==> src/rtl/inst_prefetch_unit_if.sv <==
// inst_prefetch_unit_if: fetch control, instruction-memory and decode-side signals of the prefetch unit
interface inst_prefetch_unit_if;
  logic        halt;
  logic        redirect;
  logic [31:0] redirect_pc;
  logic        imem_req;
  logic [31:0] imem_addr;
  logic        imem_gnt;
  logic        imem_rvalid;
  logic [31:0] imem_rdata;
  logic        inst_valid;
  logic [31:0] inst_data;
  logic [31:0] inst_pc;
  logic        inst_ready;
  modport master (
    input  halt, redirect, redirect_pc, imem_gnt, imem_rvalid, imem_rdata, inst_ready,
    output imem_req, imem_addr, inst_valid, inst_data, inst_pc
  );
  modport slave (
    output halt, redirect, redirect_pc, imem_gnt, imem_rvalid, imem_rdata, inst_ready,
    input  imem_req, imem_addr, inst_valid, inst_data, inst_pc
  );
endinterface

==> src/rtl/inst_prefetch_unit.sv <==
// inst_prefetch_unit: credit-limited instruction prefetch FIFO with redirect flush and stale-response drop
module inst_prefetch_unit #(
  parameter int          DEPTH    = 4,
  parameter logic [31:0] RESET_PC = 32'h0000_0000
) (
  input logic ck_ref,
  input logic rst,
  inst_prefetch_unit_if.master bus
);
  localparam int AW = $clog2(DEPTH);
  localparam int CW = AW + 1;
  logic [31:0]   fetch_pc, resp_pc;
  logic [CW-1:0] count, pending, drop;
  logic [AW-1:0] rd_ptr, wr_ptr;
  logic [31:0]   data_q [DEPTH];
  logic [31:0]   pc_q [DEPTH];
  logic [CW+1:0] used;
  logic          grant, push, stale, pop, err_rv;
  logic [31:0]   redir_pc;
  always_comb begin
    used           = (CW+2)'(count) + (CW+2)'(pending) + (CW+2)'(drop);
    bus.imem_req   = !rst && !bus.halt && !bus.redirect && (used < (CW+2)'(DEPTH));
    bus.imem_addr  = fetch_pc;
    bus.inst_valid = count != '0;
    bus.inst_data  = bus.inst_valid ? data_q[rd_ptr] : 32'h0000_0013;
    bus.inst_pc    = bus.inst_valid ? pc_q[rd_ptr] : 32'h0;
    grant          = bus.imem_req && bus.imem_gnt;
    stale          = bus.imem_rvalid && drop != '0;
    push           = bus.imem_rvalid && drop == '0 && pending != '0;
    pop            = bus.inst_valid && bus.inst_ready && !bus.halt;
    err_rv         = bus.imem_rvalid && drop == '0 && pending == '0;
    redir_pc       = {bus.redirect_pc[31:2], 2'b00};
  end
  always_ff @(posedge ck_ref) begin
    if (rst) begin
      fetch_pc <= RESET_PC;
      resp_pc  <= RESET_PC;
      count    <= '0;
      pending  <= '0;
      drop     <= '0;
      rd_ptr   <= '0;
      wr_ptr   <= '0;
    end else if (bus.redirect) begin
      fetch_pc <= redir_pc;
      resp_pc  <= redir_pc;
      count    <= '0;
      pending  <= '0;
      rd_ptr   <= '0;
      wr_ptr   <= '0;
      // a response arriving now retires one outstanding request, live or stale
      drop     <= drop + pending - CW'(bus.imem_rvalid && !err_rv);
    end else begin
      if (grant) fetch_pc <= fetch_pc + 32'd4;
      if (push) begin
        resp_pc <= resp_pc + 32'd4;
        wr_ptr  <= wr_ptr + 1'b1;
      end
      if (pop) rd_ptr <= rd_ptr + 1'b1;
      count   <= count + CW'(push) - CW'(pop);
      pending <= pending + CW'(grant) - CW'(push);
      drop    <= drop - CW'(stale);
    end
  end
  always_ff @(posedge ck_ref) begin
    if (!rst && !bus.redirect && push) begin
      data_q[wr_ptr] <= bus.imem_rdata;
      pc_q[wr_ptr]   <= resp_pc;
    end
  end
endmodule

==> src/flat_wrapper.sv <==
// flat-port wrapper written by rule: the top's interface ports become plain ports
module inst_prefetch_unit_flat 
#(
  parameter int          DEPTH    = 4,
  parameter logic [31:0] RESET_PC = 32'h0000_0000
)
  (ck_ref, rst, bus_halt, bus_redirect, bus_redirect_pc, bus_imem_gnt, bus_imem_rvalid, bus_imem_rdata, bus_inst_ready, bus_imem_req, bus_imem_addr, bus_inst_valid, bus_inst_data, bus_inst_pc);
  inst_prefetch_unit_if bus_i ();
  input logic ck_ref;
  input logic rst;
  input wire logic [$bits(bus_i.halt)-1:0] bus_halt;
  input wire logic [$bits(bus_i.redirect)-1:0] bus_redirect;
  input wire logic [$bits(bus_i.redirect_pc)-1:0] bus_redirect_pc;
  input wire logic [$bits(bus_i.imem_gnt)-1:0] bus_imem_gnt;
  input wire logic [$bits(bus_i.imem_rvalid)-1:0] bus_imem_rvalid;
  input wire logic [$bits(bus_i.imem_rdata)-1:0] bus_imem_rdata;
  input wire logic [$bits(bus_i.inst_ready)-1:0] bus_inst_ready;
  output wire logic [$bits(bus_i.imem_req)-1:0] bus_imem_req;
  output wire logic [$bits(bus_i.imem_addr)-1:0] bus_imem_addr;
  output wire logic [$bits(bus_i.inst_valid)-1:0] bus_inst_valid;
  output wire logic [$bits(bus_i.inst_data)-1:0] bus_inst_data;
  output wire logic [$bits(bus_i.inst_pc)-1:0] bus_inst_pc;
  assign bus_i.halt = bus_halt;
  assign bus_i.redirect = bus_redirect;
  assign bus_i.redirect_pc = bus_redirect_pc;
  assign bus_i.imem_gnt = bus_imem_gnt;
  assign bus_i.imem_rvalid = bus_imem_rvalid;
  assign bus_i.imem_rdata = bus_imem_rdata;
  assign bus_i.inst_ready = bus_inst_ready;
  assign bus_imem_req = bus_i.imem_req;
  assign bus_imem_addr = bus_i.imem_addr;
  assign bus_inst_valid = bus_i.inst_valid;
  assign bus_inst_data = bus_i.inst_data;
  assign bus_inst_pc = bus_i.inst_pc;
  inst_prefetch_unit #(.DEPTH(DEPTH), .RESET_PC(RESET_PC)) u_core (.ck_ref(ck_ref), .rst(rst), .bus(bus_i));
endmodule
==> config.mk <==
export PLATFORM = ihp-sg13g2
export DESIGN_NAME = inst_prefetch_unit_flat
export DESIGN_NICKNAME = d
export VERILOG_FILES = /design/src/rtl/inst_prefetch_unit_if.sv /design/src/rtl/inst_prefetch_unit.sv /design/src/flat_wrapper.sv
export SDC_FILE = /design/constraint.sdc
export NUM_CORES = 1
export LEC_CHECK = 0
export BUFFER_PORTS_ARGS = -buffer_cell sg13g2_buf_4
export CORE_AREA = 18 18 255 258
export DETAILED_ROUTE_END_ITERATION = 8
export DIE_AREA = 0 0 273 276
export PLACE_DENSITY = 0.69
export SYNTH_ARGS = -nofsm -noshare
export SYNTH_HDL_FRONTEND = slang
export SYNTH_SLANG_ARGS = --single-unit
==> constraint.sdc <==
create_clock -name ck_ref -period 1.94 [get_ports ck_ref]
set_input_delay 0.291 -clock ck_ref [delete_from_list [all_inputs] [get_ports ck_ref]]
set_output_delay 0.291 -clock ck_ref [all_outputs]
set_load 0.01 [all_outputs]
# [Word-level counts from Yosys, hierarchy flattened]
# Memory sizes are Yosys's and may differ from the RTL's. A register that Yosys moved wholly into a read port is not among the register bits.
# Cells that the tools add are included.
[word_totals] regBits=77 ram_bits=256 in_bits=71 memories=2
[classes] addsub=13 n_lt_le_gt_ge=1 mux=13 n_reduce_logical=25
[mem_list] name="u_core.data_q" depth=4 word_bits=32 read_ports=1 rd_clocked_by_memory_dff=1 wr=1 line="inst_prefetch_unit.sv:15" text="logic [31:0] data_q [DEPTH];"
[mem_list] name="u_core.pc_q" depth=4 word_bits=32 read_ports=1 rd_clocked_by_memory_dff=1 wr=1 line="inst_prefetch_unit.sv:16" text="logic [31:0] pc_q [DEPTH];"
[op_table] operator="$mux W32" count=6
[op_table] operator="$add A32 B3 Y32 const B" count=2
[op_table] operator="$logic_and A1 B1 Y1" count=13
[op_table] operator="$sub A3 B1 Y3" count=4
[op_table] operator="$reduce_bool A3 Y1" count=3
[op_table] operator="$mux W2" count=4
[op_table] operator="$add A3 B1 Y3" count=2
[op_table] operator="$logic_not A3 Y1" count=2
[op_table] operator="$add A5 B3 Y5" count=1
[op_table] operator="$lt A5 B3 Y1 const B" count=1
[op_table] operator="$add A2 B1 Y2 const B" count=2
[op_table] operator="$add A3 B3 Y4" count=1
[op_table] operator="$logic_not A1 Y1" count=4
[op_table] operator="$reduce_bool A2 Y1" count=2
[op_table] operator="$add A3 B3 Y3" count=1
[op_table] operator="$mux W3" count=1
[op_table] operator="$mux W1" count=2
[op_table] operator="$reduce_or A2 Y1" count=1

# [Longest topological paths before layout]
# Gate-level depths: netlist of the first run.
[depth] word_depth=7 depth_mapped=10 depth_no_buf=6

# [Least setup slack after synthesis of the first run]
# Ideal clock, no wire load.
[synth_path] path_type="input port to flip-flop" startpoint="input port bus_redirect" endpoint="register u_core.fetch_pc[25], in the netlist u_core.bus.imem_addr[25]" setup_ns=0.126 arrival_ns=1.280 t_required_ns=1.814 slack_ns=0.534 path_stages=8 n_path_buf=2 cell_sequence="buf_2 -> nor2_1 -> and3_1 -> o21ai_1 -> buf_2 -> nor4_1 -> mux2_1 -> a21oi_1"
[synth_via] elab_chain_len=5
[synth_lines] item="from (decl)" line="flat_wrapper.sv:12" text="input wire logic [$bits(bus_i.redirect)-1:0] bus_redirect;"
[synth_lines] item="$logic_not A1 Y1" line="inst_prefetch_unit.sv:22" text="bus.imem_req = !rst && !bus.halt && !bus.redirect && (used < (CW+2)'(DEPTH));"
[synth_lines] item="$logic_and A1 B1 Y1 (2 in a row)" line="inst_prefetch_unit.sv:22"
[synth_lines] item="$logic_and A1 B1 Y1" line="inst_prefetch_unit.sv:27" text="grant = bus.imem_req && bus.imem_gnt;"
[synth_lines] item="$reduce_bool A2 Y1 (no line)"
[synth_lines] item="to (signal assigned)" line="inst_prefetch_unit.sv:44" text="fetch_pc <= redir_pc;"
[synth_lines] item="to (signal assigned)" line="inst_prefetch_unit.sv:53" text="if (grant) fetch_pc <= fetch_pc + 32'd4;"
[synth_lines] item="to (decl)" line="inst_prefetch_unit.sv:12" text="logic [31:0] fetch_pc, resp_pc;"
# Parallel ways exist; a longest one is shown, timed or not.
# A chain may end at the register's enable or synchronous reset.

==> results.toml, run 1 <==
[sta]
rsz_0062_raised_after_global_routing = "false"
fmax_mhz = 569.0
slew_violations = 0
fanout_violations = 0
finClkSkew_ps = 8.443
finalWorstPathRequiredPeriod_ps = 1757
fin_setup_tns_ps = 0
worstMarginPinSlew_ps = 350.9
post-route-period-util_pct = 90.59
relSlewSlack_pct = 86.01
final-setup-viol-count = 0
fin_ws_ps = 182.5
final_hold_viol_count = 0

[run_status]
status = "complete, no violations"

[synthesis]
synth_ff_type = "sg13g2_dfrbpq_1"
synth_xor_xnor_area_share_pct = 2.119
synth_area_per_cell_um2 = 22.27
netlist_instances = 1292
synthesis.yosys.warnings = 1
post_synth_and_or_nand_nor_area_fraction_pct = 10.69
yosys.cell_types.count = 35
synth_sequential_area_ratio_pct = 54.99
synthMuxAreaShare_pct = 22.84
mappedNetlistArea_um2 = 28770
compound_gate_fraction_of_synth_area_pct = 4.596
postSynthRegisterBits = 323
synth_comb_area_leader = "multiplexers"

[worst_hold_path]
worst_hold_path_type = "input port to register"
hold_path.startpoint = "bus_redirect_pc[22]"
min_delay_path_depth = 3
endpoint_worst_hold = "u_core.bus.imem_addr[22]"

[layout]
antenna_cells = 0
layout.filler_cells = 2602
final_core_utilization_pct = 63.71
drive_gt1_share_pct = 14.63
synthToLayoutAreaGrowth_pct = 24.77
numnets_final = 1911

[floorplanning]
floorplan.die_area_um2 = 75350
start_util_pct = 51.06
design.core.area_um2 = 56350
ios = 169
die-height_um = 276
fp.dieW_um = 273
well_tap_count = 0
rows = 63

[power_and_ir_drop]
power_switching_mw = 2.407
max-vdd-ir-drop_v = 0.004201
int_power_mw = 13.51
seqPwrFrac_pct = 58.6
power_leakage_nw = 1539
power_density_nw_per_um2 = 443.4
power_switching_share_pct = 15.12
clkPwrFrac_pct = 37.6
total_power_mw = 15.92
share_comb_of_total_power_pct = 3.7

[detailed_routing]
route.antenna.remaining_nets = 0
routed_wire_length_per_instance_um = 27.53
route.vias.total = 10540
1st_pass_router_iterations = 4
detail_route.drc_violations = 0
initialDrtViolationCount = 455
via_per_inst = 5.708
routed_wl_mm = 50.81

[cts]
post_cts_hold_buffer_count = 0
htreeDepth = 3
cts_num_sinks = 323
insertion_delay_ps = 320
path_clk_slew_ps = 30
cts-resized-gates = 0
cts_tree = "done"
cts-buffers-inserted = 50
max-clock-path-buffers = 3
cts_setup_buffers = 0
clock_tree.root_cell = "sg13g2_buf_8"

[worst_setup_path]
crit_type = "register to primary output"
critical_path.max_fanout = 8
critical_path.endpoint_type = "primary output"
worstSetupStartpointType = "register"
ff2ff_path_depth = 7
worst_ep_arrival_time_ps = 1470
timing.reg2reg.setup_slack_ps = 220
worst_ep_required_time_ps = 1650
timing.rr.start = "u_core.drop[0]"
reg2reg_to = "u_core.data_q[3][17]"

[global_routing]
grt_first_pass_wirelength_mm = 78.99
grt-ovfl-total = 0
global_route.usage.total_pct = 8.737
use_metal2_pct = 19.93
gr-usage-metal3_pct = 15.37
pin_count_of_the_biggest_net_entering_global_routing = 9
antenna_found_initial = 0
globalRoute.busiestLayer = "Metal2"
use_metal4_pct = 0
first_global_vias = 11470

[placed_design]
hpwlAfterDp_mm = 39.31
port-buffer-count = 162
setup_ws_pre_cts_ps = 86.52
gp_congestion = 0.5424

[flow_run]
maxCapViolations = 0
## registers in the layout, summed over array words and instances, names as in the netlist, named ones only
signal / cells
u_core.resp_pc: 30
u_core.pending: 3
u_core.wr_ptr: 2
u_core.rd_ptr: 2
u_core.drop: 3
u_core.pc_q: 120
u_core.count: 3
u_core.bus.imem_addr: 30
u_core.data_q: 128
## synth_stat cells (2+ instances only)
cell type | number | area [µm²]
sg13g2_nor4_2 | 5 | 108.9
sg13g2_nand3_1 | 21 | 190.5
sg13g2_a21o_1 | 7 | 88.91
sg13g2_and4_1 | 5 | 72.58
sg13g2_xor2_1 | 6 | 87.09
sg13g2_buf_2 | 32 | 290.3
sg13g2_xnor2_1 | 36 | 522.5
sg13g2_buf_4 | 16 | 232.2
sg13g2_mux2_1 | 232 | 4209
sg13g2_or3_1 | 4 | 50.80
sg13g2_and2_1 | 11 | 99.79
sg13g2_nand3b_1 | 2 | 25.40
sg13g2_nand2b_1 | 10 | 90.72
sg13g2_dfrbpq_1 | 323 | 15820
sg13g2_and3_1 | 10 | 127.0
sg13g2_nor2_1 | 32 | 232.2
sg13g2_buf_8 | 6 | 141.5
sg13g2_a22oi_1 | 10 | 108.5
sg13g2_a21oi_1 | 58 | 526.2
sg13g2_nor2b_1 | 73 | 662.3
sg13g2_nor4_1 | 15 | 163.3
sg13g2_nor3_1 | 36 | 326.6
sg13g2_nand4_1 | 18 | 196.0
sg13g2_a221oi_1 | 5 | 72.58
sg13g2_o21ai_1 | 58 | 526.2
sg13g2_or2_1 | 12 | 108.9
sg13g2_or4_1 | 2 | 29.03
sg13g2_inv_1 | 31 | 168.7
sg13g2_mux4_1 | 62 | 2362
sg13g2_buf_1 | 72 | 522.5
sg13g2_nand2_1 | 78 | 566.1
## cells by family (layout without fill, tap and decap cells)
logic type	after synthesis	in the layout
buffers and inverters	157	386
AO/OA/AOI/OAI	138	138
XOR/XNOR	42	42
multiplexers	294	294
AND/OR/NAND/NOR	336	336
flip-flops	323	323
other	2	327
## worst max-delay path: stages (launching register included)
cell and delay (ps):
sg13g2_dfrbpq_1 190, sg13g2_buf_2 200, sg13g2_buf_2 270, sg13g2_mux4_1 310, sg13g2_nor2b_1 90, sg13g2_buf_4 80
## area by class of cell
cell class	instances	area, µm²	area share, %
Clock buffer	58	2435	6.782
Inverter	31	168.7	0.4700
Multi-Input combinational cell	810	11580	32.26
Sequential cell	323	15820	44.07
Tie cell	327	2373	6.610
Timing Repair Buffer	297	3520	9.804
## power groups by stage
| stage | logic (mW) | registers, mW | clock network (mW) |
|---|---|---|---|
| 2_1_floorplan | 0.398 | 9.35 | 0 |
| 4_1_cts | 0.585 | 9.33 | 6.04 |
| 6_report | 0.592 | 9.34 | 5.99 |
| 3_3_place_gp | 0.576 | 9.40 | 0 |
| 5_1_grt | 0.656 | 9.35 | 6.27 |
| 3_5_place_dp | 0.582 | 9.41 | 0 |
## worst max path at each step
stage / start / end / slack [ps] / depth (start not counted)
6_report: register / bus_inst_pc[13] / 180 / 5
5_1_grt: register / bus_inst_data[25] / 50 / 6
4_1_cts: register / bus_inst_data[31] / 90 / 5
3_5_place_dp: bus_imem_rvalid / u_core.data_q[3][20] / 90 / 8
3_3_place_gp: bus_imem_rvalid / u_core.data_q[3][14] / 170 / 8
2_1_floorplan: bus_redirect / u_core.bus.imem_addr[25] / 530 / 8
## layout by cell type (no fill, tap or decap)
cell type and count:
sg13g2_a21o_1 7, sg13g2_a21oi_1 58, sg13g2_a221oi_1 5, sg13g2_a22oi_1 10, sg13g2_and2_1 11, sg13g2_and3_1 10, sg13g2_and4_1 5, sg13g2_buf_1 92
sg13g2_buf_16 49, sg13g2_buf_2 31, sg13g2_buf_4 169, sg13g2_buf_8 14, sg13g2_dfrbpq_1 323, sg13g2_inv_1 31, sg13g2_mux2_1 232, sg13g2_mux4_1 62
sg13g2_nand2_1 78, sg13g2_nand2b_1 10, sg13g2_nand3_1 21, sg13g2_nand3b_1 2, sg13g2_nand4_1 18, sg13g2_nor2_1 32, sg13g2_nor2_2 1, sg13g2_nor2b_1 73
sg13g2_nor3_1 36, sg13g2_nor3_2 1, sg13g2_nor4_1 15, sg13g2_nor4_2 5, sg13g2_o21ai_1 58, sg13g2_or2_1 12, sg13g2_or3_1 4, sg13g2_or4_1 2
sg13g2_tiehi 323, sg13g2_tielo 4, sg13g2_xnor2_1 36, sg13g2_xor2_1 6
## routing by layer
metal   vias up  wire [µm]
Metal5        -          0
Metal4        0        643
Metal3      108      24320
Metal2     4755      25850
Metal1     5674          -
## stage by stage
step	cell area, µm²	cells	hold WS (ps)
3_5_place_dp	33460	1788	278.7
4_1_cts	35900	1846	135.7
2_1_floorplan	31130	1617	262.2
5_1_grt	35900	1846	117.7
3_3_place_gp	33460	1788	271.0
6_report	35900	1846	155.4
No activity file was read; power rests on OpenSTA's default activity.
==> run 2: changes to the inputs <==
PLACE_DENSITY = 0.73   (was 0.69)
==> results.toml, run 2 (synthesis results as in run 1) <==
[layout]
synthToLayoutAreaGrowth_pct = 24.72
largest_register_ffs = 128
antenna_cells = 0
most-common-layout-cells = "323 x sg13g2_tiehi, 322 x sg13g2_dfrbpq_1, 232 x sg13g2_mux2_1, 171 x sg13g2_buf_4, 108 x sg13g2_buf_1"
multi_input_gate_area_in_the_final_layout_um2 = 11590
numnets_final = 1912
registers.top_by_ff_count = "u_core.data_q"
regArea_um2 = 15830
drive_gt1_share_pct = 13.91
layout.cells.most_common = "sg13g2_tiehi"
final_cells = 1847
layout.filler_cells = 2625
top_registers = "u_core.data_q x128, u_core.pc_q x120"

[detailed_routing]
via_per_inst = 5.690
routed_wire_length_per_instance_um = 27.55
initialDrtViolationCount = 364
1st_pass_router_iterations = 4
route.vias.total = 10510
routed_wl_mm = 50.88
route.antenna.remaining_nets = 0
detail_route.drc_violations = 0

[floorplanning]
die-height_um = 276
fp.dieW_um = 273
start_util_pct = 51.06
well_tap_count = 0
floorplan.die_area_um2 = 75350
ios = 169
rows = 63
design.core.area_um2 = 56350

[worst_setup_path]
timing.rr.start = "u_core.drop[1]"
critical_path.max_fanout = 8
critical_path.endpoint_type = "primary output"
crit_type = "register to primary output"
worstSetupStartpointType = "register"
worst_ep_required_time_ps = 1650
worst_ep_arrival_time_ps = 1460

[sta]
hold_slack_ps = 160.5
rsz_0062_raised_after_global_routing = "false"
fmax_mhz = 572.2
fin_setup_tns_ps = 0
fin_ws_ps = 192.3
post-route-period-util_pct = 90.09
finClkSkew_ps = 8.709
finalWorstPathRequiredPeriod_ps = 1748
final_hold_viol_count = 0
fanout_violations = 0
slew_violations = 0
worstMarginPinSlew_ps = 352.3
final-setup-viol-count = 0
relSlewSlack_pct = 85.95

[global_routing]
first_global_vias = 11560
pin_count_of_the_biggest_net_entering_global_routing = 9
grt_first_pass_wirelength_mm = 79.48
global_route.usage.total_pct = 8.779
antenna_found_initial = 0
grt-ovfl-total = 0

[flow_run]
maxCapViolations = 0

[cts]
cts_num_sinks = 323
cts_tree = "done"
insertion_delay_ps = 320
htreeDepth = 3
cts-buffers-inserted = 50
path_clk_slew_ps = 30
max-clock-path-buffers = 3
clock_tree.root_cell = "sg13g2_buf_8"

[placed_design]
port-buffer-count = 162
setup_ws_pre_cts_ps = 90.68
gp_congestion = 0.5430
hpwlAfterDp_mm = 39.20
placed_cells_incl_taps = 1789

[worst_hold_path]
hold_path.startpoint = "bus_redirect_pc[19]"
worst_hold_path_type = "input port to register"

[power_and_ir_drop]
power_density_nw_per_um2 = 442.9
power_leakage_nw = 1536
total_power_mw = 15.89
max-vdd-ir-drop_v = 0.007700

[run_status]
status = "complete, no violations"
run 2: layout make-up:
| cell class | count | area share, % |
|---|---|---|
| clock buffer | 58 | 6.785 |
| inverter | 31 | 0.4702 |
| multi-input combinational | 810 | 32.29 |
| sequential | 323 | 44.10 |
| tie | 327 | 6.613 |
| timing repair buffer | 298 | 9.743 |
run 2: what timing repair did:
item,4_1_cts,5_1_grt
setup endpoints to repair,0,21
hold buffers,0,0
gates resized for setup,0,2
setup buffers,0,0
run 2: final timing paths:
| kind | endpoint | slack (ps) | cells past startpoint |
|---|---|---|---|
| worst min register to register | u_core.pc_q[3][2] | 290 | 2 |
| worst min-delay path | u_core.bus.imem_addr[19] | 160 | 3 |
| worst max-delay path | bus_inst_pc[9] | 190 | 5 |
| worst max register to register | u_core.pc_q[0][30] | 210 | 7 |
run 2: metal layers:
layer	part of all wire [%]	vias to the layer above	global-route usage (%)	routed length [µm]
Metal5	0.094	-	0	48
Metal4	1.5	5	0	742
Metal3	47	107	15.07	23820
Metal2	52	4718	20.48	26270
Metal1	-	5680	-	-
run 2: power breakdown:
part           switching [mW]  internal, mW
logic                   0.295         0.293
registers               0.110          9.23
clock network            1.98          3.99
total                    2.38          13.5
run 2: stage by stage:
step / utilization (%) / area (µm²)
floorplan: - / 31130
global placement: 59.35 / 33440
detailed placement: 59.35 / 33440
CTS: 63.67 / 35880
global route: 63.68 / 35890
finish: 63.68 / 35890
run 2: worst max-delay path, cell delays in order, from the launching register on:
cell             delay [ps]
sg13g2_dfrbpq_1         320
sg13g2_buf_1            210
sg13g2_buf_1            220
sg13g2_mux4_1           170
sg13g2_nor2b_1          110
sg13g2_buf_4            110
==> run 3: changes to the inputs <==
BUFFER_PORTS_ARGS = -buffer_cell sg13g2_buf_2   (was -buffer_cell sg13g2_buf_4)
CORE_AREA = 20 20 257 260   (was 18 18 255 258)
DIE_AREA = 0 0 277 280   (was 0 0 273 276)
==> results.toml, run 3 (synthesis results as in run 1) <==
[floorplanning]
fp.dieW_um = 277
well_tap_count = 0
die-height_um = 280
floorplan.die_area_um2 = 77560
rows = 62
design.core.area_um2 = 55460
ios = 169
start_util_pct = 51.88

[cts]
clock_tree.root_cell = "sg13g2_buf_8"
path_clk_slew_ps = 30
insertion_delay_ps = 320
max-clock-path-buffers = 3
post_cts_hold_buffer_count = 0
cts_setup_buffers = 0
cts_tree = "done"
cts_num_sinks = 323
cts-buffers-inserted = 50
htreeDepth = 3

[placed_design]
placed_cells_incl_taps = 1789
hpwlAfterDp_mm = 40.25
gp_congestion = 0.5558
port-buffer-count = 162

[global_routing]
antenna_found_initial = 0
pin_count_of_the_biggest_net_entering_global_routing = 9
grt-ovfl-total = 0
grt_first_pass_wirelength_mm = 80.73
first_global_vias = 11730
global_route.usage.total_pct = 8.751

[run_status]
status = "complete, no violations"

[detailed_routing]
routed_wire_length_per_instance_um = 28.27
via_per_inst = 5.760
1st_pass_router_iterations = 4
route.antenna.remaining_nets = 0
initialDrtViolationCount = 442
routed_wl_mm = 52.22
route.vias.total = 10640
metal3_wirelength_mm = 24.02
detail_route.drc_violations = 0
metal4_wirelength_um = 804
drt-metal2-wl_mm = 27.39

[sta]
hold_slack_ps = 163.3
final-setup-viol-count = 0
final_hold_viol_count = 0
rsz_0062_raised_after_global_routing = "false"
slew_violations = 0
relSlewSlack_pct = 79.56
fanout_violations = 0
post-route-period-util_pct = 90.77
fin_setup_tns_ps = 0
finClkSkew_ps = 8.362
finalWorstPathRequiredPeriod_ps = 1761
fmax_mhz = 567.9
worstMarginPinSlew_ps = 512.5

[worst_setup_path]
ff2ff_path_depth = 8
crit_type = "register to primary output"
worst_ep_arrival_time_ps = 1470
timing.critical_path.to = "bus_inst_data[12]"
reg2reg_to = "u_core.bus.imem_addr[29]"
critical_path.endpoint_type = "primary output"
worst_ep_required_time_ps = 1650
critical_path.max_fanout = 8
worstSetupStartpointType = "register"
timing.rr.start = "u_core.drop[1]"
timing.reg2reg.setup_slack_ps = 180

[flow_run]
maxCapViolations = 0

[power_and_ir_drop]
power_leakage_nw = 1513
total_power_mw = 15.85
max-vdd-ir-drop_v = 0.006563
power_density_nw_per_um2 = 451.0

[layout]
antenna_cells = 0
synthToLayoutAreaGrowth_pct = 22.13
largest_register_ffs = 128
most-common-layout-cells = "323 x sg13g2_dfrbpq_1, 323 x sg13g2_tiehi, 232 x sg13g2_mux2_1, 189 x sg13g2_buf_2, 86 x sg13g2_buf_1"
final_cells = 1847
registers.top_by_ff_count = "u_core.data_q"
top_registers = "u_core.data_q x128, u_core.pc_q x120"
numnets_final = 1912
drive_gt1_share_pct = 15.05

[worst_hold_path]
worst_hold_path_type = "input port to register"
==> run 3: cell types whose count changed in the layout (fill, tap and decap cells not counted) <==
| cell | delta |
|---|---|
| sg13g2_buf_2 | +174 |
| sg13g2_buf_8 | +5 |
| sg13g2_dfrbpq_2 | -1 |
| sg13g2_dfrbpq_1 | +1 |
| sg13g2_buf_4 | -157 |
| sg13g2_buf_1 | -22 |
==> run 3: final cells by class <==
class | count | area, µm²
Clock buffer | 58 | 2435
Fill cell | 2566 | 20320
Inverter | 31 | 168.7
Multi-Input combinational cell | 810 | 11590
Sequential cell | 323 | 15820
Tie cell | 327 | 2373
Timing Repair Buffer | 298 | 2754
==> run 3: metal layers <==
layer,track usage (%),part of all wire [%]
Metal2,21.00,52
Metal3,14.62,46
Metal4,0.06734,1.5
Metal5,0,0.015
==> run 3: stage by stage <==
step                setup slack (ps)  instance area (µm²)  util (%)
floorplan                      533.7                31130         -
global placement               176.2                32700     58.96
detailed placement             135.3                32700     58.96
CTS                            55.09                35140     63.36
global route                   32.25                35140     63.37
finish                         179.1                35140     63.37
==> run 3: how the worst min path moves through the flow <==
stage / from / to / slack [ps] / depth (start not counted)
final: rst / u_core.bus.imem_addr[31] / 160 / 2
after global routing: rst / u_core.bus.imem_addr[31] / 140 / 2
after CTS: rst / u_core.bus.imem_addr[31] / 140 / 2
after detailed placement: u_core.pc_q[2][27] / u_core.pc_q[2][27] / 280 / 2
after global placement: u_core.pc_q[3][13] / u_core.pc_q[3][13] / 270 / 2
after floorplan: u_core.pc_q[1][13] / u_core.pc_q[1][13] / 260 / 2
==> run 3: repair_timing <==
action / CTS / global route
pin swaps: 0 / 0
gates resized for setup: 1 / 1
endpoints found under the setup margin: 8 / 3
==> run 3: where the power goes <==
part | total, mW | switching, mW | internal, mW
clock | 5.96 | 1.97 | 3.99
sequential | 9.34 | 0.111 | 9.23
combinational | 0.549 | 0.300 | 0.249
total | 15.9 | 2.38 | 13.5
==> run 3: critical path, cell delays in order, from the launching register on <==
cell	delay [ps]
sg13g2_dfrbpq_1	320
sg13g2_buf_8	170
sg13g2_buf_2	200
sg13g2_mux4_1	300
sg13g2_nor2b_1	90
sg13g2_buf_2	80
